This run uses the IHP SG13G2 PDK with a modified .lib file. The gates' delay, capacitance and power values were changed, so the results differ from those of the original IHP SG13G2. The other PDK files (.lef, .gds, wire RC) are unchanged.

File: config.mk
export PLATFORM = ihp-sg13g2
export DESIGN_NAME = vm_param
export DESIGN_NICKNAME = d
export VERILOG_FILES = /design/src/rtl/vm_param.sv
export SDC_FILE = /design/constraint.sdc
export NUM_CORES = 1
export LEC_CHECK = 0
export BUFFER_PORTS_ARGS = -buffer_cell sg13g2_buf_2
export CAP_MARGIN = 10
export CORE_ASPECT_RATIO = 0.7
export CORE_MARGIN = 35
export CORE_UTILIZATION = 40
export CTS_BUF_LIST = sg13g2_buf_8
export CTS_CLUSTER_DIAMETER = 50
export DETAILED_ROUTE_END_ITERATION = 10
export LIB_FILES = /design/modified/sg13g2_stdcell_typ_1p20V_25C.lib
export PLACE_DENSITY = 0.62
export SLEW_MARGIN = 10
export SYNTH_ARGS = -nofsm -noshare
export SYNTH_HDL_FRONTEND = slang
export SYNTH_SLANG_ARGS = --single-unit
File: constraint.sdc
create_clock -name clock -period 1.9 [get_ports clock]
set_clock_uncertainty 0.1 [all_clocks]
set_input_delay 0.38 -clock clock [delete_from_list [all_inputs] [get_ports clock]]
set_output_delay 0.38 -clock clock [all_outputs]
set_load 0.02 [all_outputs]
File: src/rtl/vm_param.sv
// Parametrised vending-machine controller: multi-coin credit, per-product stock,
// greedy one-coin-per-cycle change, cancel, inactivity timeout and restocking.
module vm_param #(
   parameter int PRICE      = 10,
   parameter int MAX_CREDIT = 40,
   parameter int CREDIT_W   = 6,
   parameter int N_PROD     = 4,
   parameter int ID_W       = 2,
   parameter int STOCK_MAX  = 9,
   parameter int STOCK_W    = 4,
   parameter int TIMEOUT    = 15
) (
   input  logic                clock,
   input  logic                reset,
   input  logic [1:0]          cash_in,
   input  logic                sel_valid,
   input  logic [ID_W-1:0]     sel_id,
   input  logic                cancel,
   input  logic                restock,
   input  logic [ID_W-1:0]     restock_id,
   output logic                purchase,
   output logic [ID_W-1:0]     vend_id,
   output logic [1:0]          cash_return,
   output logic                coin_reject,
   output logic                sold_out,
   output logic [CREDIT_W-1:0] credit,
   output logic [1:0]          present_state
);

   typedef enum logic [1:0] {
      IDLE    = 2'b00,
      COLLECT = 2'b01,
      CHANGE  = 2'b10
   } state_t;

   localparam int TMR_W = $clog2(TIMEOUT + 1);
   localparam logic [CREDIT_W-1:0] PRICE_C = CREDIT_W'(PRICE);
   localparam logic [CREDIT_W-1:0] MAX_C   = CREDIT_W'(MAX_CREDIT);
   localparam logic [CREDIT_W-1:0] C5      = CREDIT_W'(5);
   localparam logic [CREDIT_W-1:0] C10     = CREDIT_W'(10);
   localparam logic [CREDIT_W-1:0] C20     = CREDIT_W'(20);
   localparam logic [ID_W:0]       N_PROD_C   = (ID_W + 1)'(N_PROD);
   localparam logic [TMR_W-1:0]    TIMEOUT_C  = TMR_W'(TIMEOUT);
   localparam logic [STOCK_W-1:0]  STOCK_FULL = STOCK_W'(STOCK_MAX);

   state_t               state, state_next;
   logic [CREDIT_W-1:0]  credit_next;
   logic [TMR_W-1:0]     timer, timer_next;
   logic                 purchase_next, coin_reject_next, sold_out_next;
   logic [ID_W-1:0]      vend_id_next;
   logic [1:0]           cash_return_next;
   logic [STOCK_W-1:0]   stock [N_PROD];
   logic                 dec_en, restock_en;
   logic [CREDIT_W-1:0]  coin_val, change_val;
   logic                 coin_present, coin_ok, sel_in_range, restock_in_range;

   always_comb begin
      case (cash_in)
         2'b01:   coin_val = C5;
         2'b10:   coin_val = C10;
         2'b11:   coin_val = C20;
         default: coin_val = '0;
      endcase
   end

   // A coin is credited only when nothing with higher priority claims the cycle.
   assign coin_present     = (cash_in != 2'b00);
   assign coin_ok          = coin_present && (state == IDLE || state == COLLECT) &&
                             !sel_valid && !cancel && ((credit + coin_val) <= MAX_C);
   assign sel_in_range     = ({1'b0, sel_id} < N_PROD_C);
   assign restock_in_range = ({1'b0, restock_id} < N_PROD_C);

   always_comb begin
      state_next       = state;
      credit_next      = credit;
      timer_next       = timer;
      purchase_next    = 1'b0;
      vend_id_next     = vend_id;
      cash_return_next = 2'b00;
      coin_reject_next = coin_present && !coin_ok;
      sold_out_next    = 1'b0;
      dec_en           = 1'b0;
      restock_en       = 1'b0;
      change_val       = '0;
      case (state)
         IDLE: begin
            restock_en = restock && restock_in_range;
            if (coin_ok) begin
               credit_next = credit + coin_val;
               state_next  = COLLECT;
               timer_next  = '0;
            end
         end
         COLLECT: begin
            if (cancel) begin
               state_next = CHANGE;
               timer_next = '0;
            end else if (sel_valid) begin
               timer_next = '0;
               if (!sel_in_range) begin
                  state_next = COLLECT;
               end else if (stock[sel_id] == '0) begin
                  sold_out_next = 1'b1;
               end else if (credit >= PRICE_C) begin
                  purchase_next = 1'b1;
                  vend_id_next  = sel_id;
                  dec_en        = 1'b1;
                  credit_next   = credit - PRICE_C;
                  state_next    = (credit == PRICE_C) ? IDLE : CHANGE;
               end
            end else if (coin_ok) begin
               credit_next = credit + coin_val;
               timer_next  = '0;
            end else begin
               timer_next = timer + TMR_W'(1);
               if (timer_next == TIMEOUT_C) begin
                  state_next = CHANGE;
                  timer_next = '0;
               end
            end
         end
         CHANGE: begin
            // Greedy: largest coin not exceeding the remaining credit.
            if (credit >= C20) begin
               change_val       = C20;
               cash_return_next = 2'b11;
            end else if (credit >= C10) begin
               change_val       = C10;
               cash_return_next = 2'b10;
            end else if (credit != '0) begin
               change_val       = C5;
               cash_return_next = 2'b01;
            end
            credit_next = credit - change_val;
            if (credit_next == '0) state_next = IDLE;
         end
         default: state_next = IDLE;
      endcase
   end

   always_ff @(posedge clock or posedge reset) begin
      if (reset) begin
         state       <= IDLE;
         credit      <= '0;
         timer       <= '0;
         purchase    <= 1'b0;
         vend_id     <= '0;
         cash_return <= 2'b00;
         coin_reject <= 1'b0;
         sold_out    <= 1'b0;
      end else begin
         state       <= state_next;
         credit      <= credit_next;
         timer       <= timer_next;
         purchase    <= purchase_next;
         vend_id     <= vend_id_next;
         cash_return <= cash_return_next;
         coin_reject <= coin_reject_next;
         sold_out    <= sold_out_next;
      end
   end

   always_ff @(posedge clock or posedge reset) begin
      if (reset) begin
         for (int i = 0; i < N_PROD; i++) stock[i] <= STOCK_FULL;
      end else begin
         for (int i = 0; i < N_PROD; i++) begin
            if (restock_en && restock_id == ID_W'(i))
               stock[i] <= STOCK_FULL;
            else if (dec_en && sel_id == ID_W'(i))
               stock[i] <= stock[i] - STOCK_W'(1);
         end
      end
   end

   assign present_state = state;

endmodule

File: ihp-sg13g2_excerpts/config.mk
# Some lines of ihp-sg13g2/config.mk
# A value set with ?= is a default, which the design's own settings replace.
export DONT_USE_CELLS += \
sg13g2_lgcp_1 \
sg13g2_sighold \
sg13g2_slgcp_1 \
sg13g2_dfrbp_2
export IO_PLACER_V ?= Metal2
export IO_PLACER_H ?= Metal3
export CORE_MARGIN ?= 17.5
export PLACE_DENSITY ?= 0.65
export MIN_ROUTING_LAYER    ?= Metal2
export MAX_ROUTING_LAYER    ?= Metal5
File: ihp-sg13g2_excerpts/tech.lef
# Some lines of ihp-sg13g2/lef/sg13g2_tech.lef
LAYER Metal1
  TYPE ROUTING ;
  DIRECTION HORIZONTAL ;
  PITCH 0.42 ;
  WIDTH 0.16 ;
END Metal1
LAYER Metal2
  TYPE ROUTING ;
  DIRECTION VERTICAL ;
  PITCH 0.48 ;
  WIDTH 0.20 ;
END Metal2
LAYER Metal3
  TYPE ROUTING ;
  DIRECTION HORIZONTAL ;
  PITCH 0.42 ;
  WIDTH 0.20 ;
END Metal3
LAYER Metal4
  TYPE ROUTING ;
  DIRECTION VERTICAL ;
  PITCH 0.48 ;
  WIDTH 0.20 ;
END Metal4
LAYER Metal5
  TYPE ROUTING ;
  DIRECTION HORIZONTAL ;
  PITCH 0.42 ;
  WIDTH 0.20 ;
END Metal5
# Some lines of ihp-sg13g2/lef/sg13g2_stdcell.lef
SITE CoreSite
  CLASS CORE ;
  SIZE 0.48 BY 3.78 ;
END CoreSite
File: ihp-sg13g2_excerpts/setRC.tcl
# Some lines of ihp-sg13g2/setRC.tcl
# kohm/um and pF/um, for estimates until the routed wires are extracted.
set_layer_rc -layer Metal2 -resistance 2.53519E-03 -capacitance 1.69121E-04
set_layer_rc -layer Metal3 -resistance 1.54329E-03 -capacitance 1.82832E-04
set_layer_rc -layer Metal4 -resistance 6.31424E-04 -capacitance 1.66454E-04
set_layer_rc -layer Metal5 -resistance 6.84051E-04 -capacitance 8.57431E-05
set_wire_rc -signal -resistance 2.07259E-03 -capacitance 1.73072E-04
set_wire_rc -clock -resistance 2.48603E-03 -capacitance 1.44812E-04
File: ihp-sg13g2_excerpts/modified/cells.lib
/* modified .lib (not the original values) */
/* An excerpt, not the whole library; the values are the modified ones that the flow read. Cells:
   for some kinds of gate, the type with the most instances after synthesis. It also covers part of
   the worst setup path after layout. Delay tables are given for some arcs of that path, cut to the
   rows and columns near its slews and loads. Where several tables fit an arc's edges, the slowest
   sets its delay; tables that set no delay on this path are left out. The other tables are samples,
   cut to their first index points. Everything else is left out. */
/* /design/modified/sg13g2_stdcell_typ_1p20V_25C.lib (modified) */
library (sg13g2_stdcell_typ_1p20V_25C) {
  delay_model : table_lookup;
  capacitive_load_unit (1,pf);
  leakage_power_unit : "1pW";
  time_unit : "1ns";
  voltage_unit : "1V";
  nom_voltage : 1.2;
  power_lut_template (POWER_7x7ds1) {
    variable_1 : input_transition_time;
    variable_2 : total_output_net_capacitance;
  }
  lu_table_template (TIMING_DELAY_7x7ds1) {
    variable_1 : input_net_transition;
    variable_2 : total_output_net_capacitance;
  }
  power_lut_template (passive_POWER_7x1ds1) {
    variable_1 : input_transition_time;
  }
  cell (sg13g2_a21oi_1) {
    area : 9.072;
    cell_leakage_power : 84.713;
    pin (Y) {
      direction : "output";
      function : "!((A1*A2)+B1)";
    }
    pin (A1) {
      direction : "input";
      capacitance : 0.0030742;
    }
    pin (A2) {
      direction : "input";
      capacitance : 0.00311048;
    }
    pin (B1) {
      direction : "input";
      capacitance : 0.00293586;
    }
  }
  cell (sg13g2_a21oi_2) {
    area : 14.5152;
    pin (Y) {
      direction : "output";
      function : "!((A1*A2)+B1)";
      timing () {
        related_pin : "B1";
        timing_sense : negative_unate;
        timing_type : combinational;
        when : "(A1 * !A2)";
        cell_fall (TIMING_DELAY_7x7ds1) {
          index_1 ("0.174, 0.3294");
          index_2 ("0.001, 0.0468, 0.078");
          values ( \
            "0.0532795, 0.165189, 0.212531", \
            "0.0666416, 0.220231, 0.280942" \
          );
        }
      }
    }
    pin (A1) {
      direction : "input";
      capacitance : 0.0059293;
    }
    pin (A2) {
      direction : "input";
      capacitance : 0.00620189;
    }
    pin (B1) {
      direction : "input";
      capacitance : 0.00575291;
    }
  }
  cell (sg13g2_and2_1) {
    area : 9.072;
    cell_leakage_power : 78.4377;
    pin (X) {
      direction : "output";
      function : "(A*B)";
      timing () {
        related_pin : "A";
        timing_sense : positive_unate;
        timing_type : combinational;
        cell_rise (TIMING_DELAY_7x7ds1) {
          index_1 ("0.0186, 0.0966");
          index_2 ("0.001, 0.0234");
          values ( \
            "0.0616567, 0.125626", \
            "0.0915931, 0.156468" \
          );
        }
      }
    }
    pin (A) {
      direction : "input";
      capacitance : 0.00244086;
    }
    pin (B) {
      direction : "input";
      capacitance : 0.00243468;
    }
  }
  cell (sg13g2_buf_1) {
    area : 7.2576;
    cell_leakage_power : 69.4997;
    pin (X) {
      direction : "output";
      function : "A";
    }
    pin (A) {
      direction : "input";
      capacitance : 0.00201442;
    }
  }
  cell (sg13g2_buf_2) {
    area : 9.072;
    pin (X) {
      direction : "output";
      function : "A";
      timing () {
        related_pin : "A";
        timing_sense : positive_unate;
        timing_type : combinational;
        cell_rise (TIMING_DELAY_7x7ds1) {
          index_1 ("0.0966, 0.174, 0.3294, 0.6408");
          index_2 ("0.001, 0.0468");
          values ( \
            "0.128107, 0.225671", \
            "0.161294, 0.260888", \
            "0.209325, 0.314712", \
            "0.275284, 0.394216" \
          );
        }
      }
    }
    pin (A) {
      direction : "input";
      capacitance : 0.00233114;
    }
  }
  cell (sg13g2_dfrbpq_1) {
    area : 48.9888;
    cell_leakage_power : 245.048;
    pin (Q) {
      direction : "output";
      function : "IQ";
    }
    pin (CLK) {
      direction : "input";
      capacitance : 0.00265889;
      internal_power () {
        rise_power (passive_POWER_7x1ds1) {
          index_1 ("0.0186, 0.0966, 0.174");
          values ( \
            "0.0166807, 0.0160974, 0.0161372" \
          );
        }
      }
    }
    pin (D) {
      direction : "input";
      capacitance : 0.00136284;
    }
    pin (RESET_B) {
      direction : "input";
      capacitance : 0.00488319;
    }
    ff (IQ,IQN) {
      clear : "RESET_B'";
      clocked_on : "CLK";
      next_state : "D";
    }
  }
  cell (sg13g2_dfrbpq_2) {
    area : 50.8032;
    pin (Q) {
      direction : "output";
      function : "IQ";
      timing () {
        related_pin : "CLK";
        timing_sense : non_unate;
        timing_type : rising_edge;
        cell_rise (TIMING_DELAY_7x7ds1) {
          index_1 ("0.0186, 0.0966");
          index_2 ("0.001, 0.0468");
          values ( \
            "0.232796, 0.332551", \
            "0.284989, 0.384731" \
          );
        }
      }
    }
    pin (CLK) {
      direction : "input";
      capacitance : 0.0026679;
    }
    pin (D) {
      direction : "input";
      capacitance : 0.00136635;
    }
    pin (RESET_B) {
      direction : "input";
      capacitance : 0.00492549;
    }
    ff (IQ,IQN) {
      clear : "RESET_B'";
      clocked_on : "CLK";
      next_state : "D";
    }
  }
  cell (sg13g2_inv_1) {
    area : 5.4432;
    cell_leakage_power : 42.8422;
    pin (Y) {
      direction : "output";
      function : "!(A)";
      timing () {
        related_pin : "A";
        timing_sense : negative_unate;
        timing_type : combinational;
        cell_rise (TIMING_DELAY_7x7ds1) {
          index_1 ("0.0186, 0.0966, 0.174");
          index_2 ("0.001, 0.0234, 0.039");
          values ( \
            "0.0238551, 0.0984804, 0.148639", \
            "0.0462067, 0.14776, 0.199917", \
            "0.0573728, 0.186795, 0.245035" \
          );
        }
      }
    }
    pin (A) {
      direction : "input";
      capacitance : 0.00246601;
    }
  }
  cell (sg13g2_mux2_1) {
    area : 18.144;
    cell_leakage_power : 155.194;
    pin (X) {
      direction : "output";
      function : "(!S*A0)+(S*A1)";
      timing () {
        related_pin : "S";
        timing_sense : negative_unate;
        timing_type : combinational;
        when : "(A0 * !A1)";
        cell_rise (TIMING_DELAY_7x7ds1) {
          index_1 ("0.0966, 0.174");
          index_2 ("0.001, 0.0234");
          values ( \
            "0.147374, 0.216027", \
            "0.167877, 0.236504" \
          );
        }
      }
    }
    pin (A0) {
      direction : "input";
      capacitance : 0.00233566;
    }
    pin (A1) {
      direction : "input";
      capacitance : 0.00242307;
    }
    pin (S) {
      direction : "input";
      capacitance : 0.00424226;
    }
  }
  cell (sg13g2_nand2_1) {
    area : 7.2576;
    cell_leakage_power : 73.9335;
    pin (Y) {
      direction : "output";
      function : "!(A*B)";
    }
    pin (A) {
      direction : "input";
      capacitance : 0.00225103;
    }
    pin (B) {
      direction : "input";
      capacitance : 0.00232293;
    }
  }
  cell (sg13g2_nand3b_1) {
    area : 12.7008;
    pin (Y) {
      direction : "output";
      function : "!(!A_N*B*C)";
      timing () {
        related_pin : "C";
        timing_sense : negative_unate;
        timing_type : combinational;
        cell_fall (TIMING_DELAY_7x7ds1) {
          index_1 ("0.0186, 0.0966");
          index_2 ("0.001, 0.0234");
          values ( \
            "0.05903, 0.192385", \
            "0.0835173, 0.222412" \
          );
        }
      }
    }
    pin (A_N) {
      direction : "input";
      capacitance : 0.0017336;
    }
    pin (B) {
      direction : "input";
      capacitance : 0.00231901;
    }
    pin (C) {
      direction : "input";
      capacitance : 0.00233208;
    }
  }
  cell (sg13g2_nor2_1) {
    area : 7.2576;
    cell_leakage_power : 72.9727;
    pin (Y) {
      direction : "output";
      function : "!(A+B)";
      internal_power () {
        related_pin : "B";
        rise_power (POWER_7x7ds1) {
          index_1 ("0.0186, 0.0966");
          index_2 ("0.001, 0.0234");
          values ( \
            "0.00307025, 0.00364451", \
            "0.0029556, 0.00329636" \
          );
        }
      }
    }
    pin (A) {
      direction : "input";
      capacitance : 0.00304068;
    }
    pin (B) {
      direction : "input";
      capacitance : 0.00291906;
    }
  }
  cell (sg13g2_nor3_2) {
    area : 16.3296;
    pin (Y) {
      direction : "output";
      function : "!(A+B+C)";
      timing () {
        related_pin : "B";
        timing_sense : negative_unate;
        timing_type : combinational;
        cell_rise (TIMING_DELAY_7x7ds1) {
          index_1 ("0.0186, 0.0966, 0.174");
          index_2 ("0.001, 0.0468");
          values ( \
            "0.0886356, 0.369071", \
            "0.122264, 0.408929", \
            "0.142213, 0.444805" \
          );
        }
      }
    }
    pin (A) {
      direction : "input";
      capacitance : 0.00575969;
    }
    pin (B) {
      direction : "input";
      capacitance : 0.0057518;
    }
    pin (C) {
      direction : "input";
      capacitance : 0.00557185;
    }
  }
  cell (sg13g2_o21ai_1) {
    area : 9.072;
    cell_leakage_power : 84.8488;
    pin (Y) {
      direction : "output";
      function : "!((A1+A2)*B1)";
      timing () {
        related_pin : "B1";
        timing_sense : negative_unate;
        timing_type : combinational;
        when : "(!A1 * A2)";
        cell_fall (TIMING_DELAY_7x7ds1) {
          index_1 ("0.0186, 0.0966, 0.174");
          index_2 ("0.001, 0.0234, 0.039");
          values ( \
            "0.0427455, 0.175589, 0.265559", \
            "0.0718462, 0.230867, 0.32219", \
            "0.0872991, 0.278121, 0.37564" \
          );
        }
      }
      internal_power () {
        related_pin : "B1";
        rise_power (POWER_7x7ds1) {
          index_1 ("0.0186, 0.0966");
          index_2 ("0.001, 0.0234, 0.039");
          values ( \
            "0.00253743, 0.0033069, 0.00329548", \
            "0.00230764, 0.00295326, 0.00301165" \
          );
        }
      }
    }
    pin (A1) {
      direction : "input";
      capacitance : 0.00266352;
    }
    pin (A2) {
      direction : "input";
      capacitance : 0.00263907;
    }
    pin (B1) {
      direction : "input";
      capacitance : 0.00253561;
    }
  }
  cell (sg13g2_or2_1) {
    area : 9.072;
    cell_leakage_power : 60.8944;
    pin (X) {
      direction : "output";
      function : "(A+B)";
      timing () {
        related_pin : "A";
        timing_sense : positive_unate;
        timing_type : combinational;
        cell_rise (TIMING_DELAY_7x7ds1) {
          index_1 ("0.0186, 0.0966");
          index_2 ("0.001, 0.0234");
          values ( \
            "0.0822954, 0.178618", \
            "0.136554, 0.233641" \
          );
        }
      }
    }
    pin (A) {
      direction : "input";
      capacitance : 0.00237;
    }
    pin (B) {
      direction : "input";
      capacitance : 0.00220524;
    }
  }
  cell (sg13g2_xnor2_1) {
    area : 14.5152;
    cell_leakage_power : 95.4358;
    pin (Y) {
      direction : "output";
      function : "!(A^B)";
      timing () {
        related_pin : "A";
        timing_sense : non_unate;
        timing_type : combinational;
        cell_rise (TIMING_DELAY_7x7ds1) {
          index_1 ("0.0186, 0.0966");
          index_2 ("0.001, 0.0234, 0.039");
          values ( \
            "0.0576599, 0.1976, 0.292928", \
            "0.0868541, 0.231698, 0.327412" \
          );
        }
      }
    }
    pin (A) {
      direction : "input";
      capacitance : 0.00416012;
    }
    pin (B) {
      direction : "input";
      capacitance : 0.00376535;
    }
  }
}
The following results are with the modified .lib, not the original.
Use of the excerpt's cells after synthesis.
Instances and area: nor2_1 (number 50, area of all instances 362.9 µm²); dfrbpq_1 (number 35, area of all instances 1714.6 µm²); o21ai_1 (number 31, area of all instances 281.2 µm²); nand2_1 (number 24, area of all instances 174.2 µm²); a21oi_1 (number 22, area of all instances 199.6 µm²); inv_1 (number 20, area of all instances 108.9 µm²); buf_1 (number 12, area of all instances 87.1 µm²); xnor2_1 (number 11, area of all instances 159.7 µm²); and2_1 (number 8, area of all instances 72.6 µm²); or2_1 (number 8, area of all instances 72.6 µm²); mux2_1 (number 6, area of all instances 108.9 µm²); nand3b_1 (number 5, area of all instances 63.5 µm²); buf_2 (number 4, area of all instances 36.3 µm²); nor3_2 (number 1, area of all instances 16.3 µm²); other types (17) (number 105, area of all instances 1178.7 µm²); all cells (number 342, area of all instances 4637.0 µm²).

Worst setup path after layout, arc by arc. Loads are pin plus wire capacitance. Wire resistance can move a delay away from a plain table lookup.

Path kind: register -> register. Launch clock arrival: 0.2390 ns.

Arc by arc: dfrbpq_2 (timing arc CLK->Q, edges rise->rise, input wire delay 0.0000 ns, input slew 0.0384 ns, load 0.0142 pF, cell delay 0.2747 ns); nand3b_1 (timing arc C->Y, edges rise->fall, input wire delay 0.0002 ns, input slew 0.0585 ns, load 0.0062 pF, cell delay 0.1029 ns); o21ai_1 (timing arc A2->Y, edges fall->rise, input wire delay 0.0000 ns, input slew 0.0820 ns, load 0.0085 pF, cell delay 0.1920 ns); a221oi_1 (timing arc B1->Y, edges rise->fall, input wire delay 0.0001 ns, input slew 0.1702 ns, load 0.0070 pF, cell delay 0.1379 ns); o21ai_1 (timing arc A2->Y, edges fall->rise, input wire delay 0.0001 ns, input slew 0.1085 ns, load 0.0105 pF, cell delay 0.2266 ns); a21oi_2 (timing arc B1->Y, edges rise->fall, input wire delay 0.0001 ns, input slew 0.1993 ns, load 0.0102 pF, cell delay 0.0794 ns); nor3_2 (timing arc B->Y, edges fall->rise, input wire delay 0.0002 ns, input slew 0.0701 ns, load 0.0164 pF, cell delay 0.2066 ns); buf_2 (timing arc A->X, edges rise->rise, input wire delay 0.0002 ns, input slew 0.1943 ns, load 0.0162 pF, cell delay 0.2009 ns); o21ai_1 (timing arc B1->Y, edges rise->fall, input wire delay 0.0001 ns, input slew 0.0674 ns, load 0.0062 pF, cell delay 0.0955 ns); mux2_1 (timing arc S->X, edges fall->rise, input wire delay 0.0000 ns, input slew 0.0996 ns, load 0.0018 pF, cell delay 0.1506 ns).

Data arrival time: 1.9069 ns. Required time: 1.8813 ns. Setup slack: -0.0256 ns.

The following results are with the modified .lib, not the original.
==> results.rst <==
.. list-table::
   :header-rows: 1

   * - Metric
     - Value
   * - Ys Warns
     - 1
   * - Area enclosed by the die boundary
     - 31800 um^2
   * - Number of buffers added on ports
     - 25
   * - Overflow left after global routing
     - 0
   * - Overall global routing resource usage
     - 4.46%
   * - Count of buffer and inverter cells on the critical path
     - 1
   * - Simple-gate portion of the synthesized area
     - 29.3%
   * - Pre-antenna DRT Iters
     - 4
   * - Number of instances in the synthesized netlist
     - 342
   * - Metal4 routing resource usage after global routing
     - 0%
   * - Total placed cells including tap cells
     - 428
   * - Unrepaired setup endpoints after global routing
     - yes
   * - Summed instance area of the synthesized netlist
     - around 4600 um^2
   * - Dominant combinational cell family by area after synthesis
     - simple AND/OR/NAND/NOR gates
   * - Max-slew violations
     - 0
   * - Cell types occupying the most area after synthesis
     - dfrbpq_1, nor2_1, o21ai_1
   * - Clock latency on the worst-skew pair
     - 0.24 ns
   * - Final worst setup slack
     - -0.0256 ns
   * - Number of antenna-violating nets in the routed design
     - 0
   * - Final count of negative-setup-slack endpoints
     - 4
   * - Grt peak-use layer
     - Metal2
   * - Initial cell density of the core
     - 41.5%
   * - Slew headroom
     - 83.5%
   * - Worst min-delay path class
     - register to register
   * - Leakage power
     - 0.255 uW
   * - Number of well-tap cells placed
     - 0
   * - Highest fanout seen on the critical path
     - 4
   * - Transition time at the pin with the least slew margin
     - 0.414 ns
   * - Detailed-route wire length
     - around 10000 um
   * - Cell chain of the critical path
     - nand3b_1, o21ai_1, a221oi_1, o21ai_1, a21oi_2, nor3_2, buf_2, o21ai_1, mux2_1
   * - Wire length of the first global-routing pass
     - 16600 um
   * - Slowest CP cell
     - dfrbpq_2
   * - Max-fanout violation count
     - 0
   * - Vias in the first global route
     - 2746
   * - Required time of the worst setup path
     - 1.88 ns
   * - Root buf cell
     - buf_8
   * - Xor/xnor cell area share of the yosys netlist
     - 5.32%
   * - Metal2 track utilization from global routing
     - under 10%
   * - Number of DRC markers after the initial detailed-route iteration
     - 128
   * - Data arrival time of the worst path
     - 1.91 ns
   * - CTS tree
     - built
   * - Maximum operating frequency
     - 519 MHz
   * - IO Count
     - 26
   * - Row count
     - 23
   * - Category of the critical setup timing path
     - register to register
   * - CTS max path bufs
     - 2
   * - Average vias per placed instance
     - 5.86
   * - Share of layout cells above drive strength 1
     - 13.8%
   * - GR Layer Usage Metal3
     - 8.36%
   * - Largest net degree at the start of global routing
     - 9
   * - Vias
     - 2631
   * - Post-Syn Nets
     - between 300 and 400
   * - Cell type contributing the most total cell area after synthesis
     - dfrbpq_1
   * - Number of antenna violations at the first check in global routing
     - 0
   * - Seq cells post-synth
     - 35
   * - Last weighted congestion value of the routability-driven placer
     - approximately 0.48
   * - Synthesized area per cell
     - 13.6 um^2
   * - Num CTS Buffers
     - 9
   * - Number of nets in the layout
     - around 460
   * - Antenna fix cells
     - 0
   * - Tightest hold margin
     - slightly below 0.3 ns
   * - Floorplan die width
     - 199 um
   * - Result of the run
     - finished, violations left
   * - Dominant cell type by count on the critical path
     - o21ai_1
   * - Synth-to-Final Area Change
     - 22.2%
   * - Clk pin slew, worst setup/hold paths
     - 0.04 ns
   * - Min Tclk post-route
     - between 1.5 and 2 ns
   * - Fraction of the mapped netlist area in compound gates
     - 17.7%
   * - Sequential cell area fraction in the yosys report
     - 37.0%
   * - Worst supply voltage drop on vdd
     - around 6.5 mV
   * - Fin. Hold Viols
     - 0
   * - Clk sinks
     - 35
   * - Period utilisation layout
     - 101%
   * - Violated checks
     - setup timing
   * - Estimated wirelength of the detail-placed design
     - 8390 um
   * - Setup crit start kind
     - register
   * - Max-capacitance violation count
     - 0
   * - Number of H-tree levels
     - 3
   * - Delay of the slowest cell on the worst path
     - 0.27 ns
   * - Portion of synthesized cell area occupied by the leading cell type
     - 37.0%
   * - Wirelength per Cell
     - 23.0 um
   * - Share of cell area taken by muxes after synthesis
     - 3.17%
   * - Number of distinct library cell variants in the gate-level netlist after synthesis
     - 31
   * - Endpoint class of the critical path
     - register
   * - Core Footprint
     - 11200 um^2
   * - Die H
     - 160 um
   * - Post-detailed-route DRC marker count
     - 0
   * - Category of cells accounting for the largest share of critical-path delay
     - compound AO/OA/AOI/OAI gates
   * - Cell Count, Final, Fillers Out
     - 449
   * - Power density of the placed cells
     - 790 nW/um^2
==> per-layer routing <==
metal | wire, um | part of all wire (%)
Metal5 | 0 | 0
Metal4 | 115 | 1.1
Metal3 | 5270 | 51
Metal2 | 4950 | 48
==> synth_stat cells (all sizes together) <==
| cell type | n |
|---|---|
| a21o | 11 |
| a21oi | 22 |
| a221oi | 1 |
| a22oi | 17 |
| and2 | 8 |
| and3 | 3 |
| buf | 22 |
| dfrbpq | 35 |
| inv | 21 |
| mux2 | 6 |
| mux4 | 1 |
| nand2 | 24 |
| nand2b | 8 |
| nand3 | 18 |
| nand3b | 5 |
| nand4 | 7 |
| nor2 | 50 |
| nor2b | 8 |
| nor3 | 14 |
| nor4 | 3 |
| o21ai | 31 |
| or2 | 8 |
| or3 | 2 |
| xnor2 | 11 |
| xor2 | 6 |
==> power breakdown <==
group          switching (uW)  internal, uW  total, uW
sequential                117          1910       2020
combinational             863           945       1810
clock                     202           444        646
==> final timing paths <==
path                            from   endpoint  slack [ns]  depth (start not counted)
hold / removal              stock[3]   stock[3]        0.29                          2
setup reg to reg           credit[0]  credit[1]       -0.03                          9
max in group asynchronous      reset  stock[11]        0.81                          3
min in group asynchronous      reset  stock[12]        0.47                          2
hold reg to reg             stock[3]   stock[3]        0.29                          2
setup / recovery           credit[0]  credit[1]       -0.03                          9
==> stage by stage <==
stage / setup WS, ns / total power [uW] / utilization (%) / setup TNS, ns / area, um^2
2_1_floorplan: 0.00716 / 3160 / - / 0 / 4640
5_1_grt: -0.154 / 4720 / 50.7 / -1.35 / 5670
4_1_cts: -0.0158 / 4420 / 50.0 / -0.0222 / 5590
6_report: -0.0256 / 4480 / 50.7 / -0.0487 / 5670
3_3_place_gp: -0.154 / 3700 / 47.2 / -1.46 / 5280
3_5_place_dp: -0.265 / 3720 / 47.2 / -2.49 / 5280
==> repair_timing <==
item	in CTS	in global routing
setup buffers	7	3
endpoints found under the setup margin	12	19
pin swaps	4	16
endpoints found under the hold margin	0	0
hold buffers	0	0
resized for setup	5	16
gates cloned	0	0
==> layout make-up <==
class                   instances  area [um^2]
flip-flops and latches         35         1720
clock buffers                   9          212
repair buffers                115          973
multi-input cells             264         2610
clock inverters                 5         27.2
inverters                      21          122
fillers                       676         5520
==> placed cells by master (no fill, tap or decap), types with 3 or more instances in the layout <==
| cell type | n |
|---|---|
| mux2_1 | 6 |
| xnor2_1 | 11 |
| inv_1 | 24 |
| buf_2 | 31 |
| o21ai_1 | 31 |
| a22oi_1 | 17 |
| nand2_1 | 24 |
| a21oi_1 | 19 |
| nor2b_1 | 6 |
| dfrbpq_1 | 30 |
| dfrbpq_2 | 5 |
| nand4_1 | 7 |
| nor4_1 | 3 |
| or2_1 | 8 |
| xor2_1 | 6 |
| and2_1 | 7 |
| a21o_1 | 11 |
| buf_8 | 14 |
| buf_1 | 79 |
| nand3_1 | 18 |
| nand3b_1 | 5 |
| nor3_1 | 12 |
| nor2_1 | 49 |
| a21oi_2 | 3 |
| nand2b_1 | 8 |
==> logic make-up after synthesis <==
family,count (synthesis)
multiplexers,7
flip-flops,35
AND/OR/NAND/NOR,158
AO/OA/AOI/OAI,82
XOR/XNOR,17
buffers and inverters,43
==> worst min-delay path: cells and delay by family, from the launching register on <==
family,cells,cell delay [ns]
simple gates,1,0.05
compound gates,1,0.05
flops,1,0.24
==> sequential cells by signal, summed over array words and instances, names as in the netlist <==
name,cells
vend_id,2
credit,6
cash_return,2
coin_reject,1
stock,16
sold_out,1
timer,4
purchase,1
present_state,2
Power figures use the tool's default switching activity.
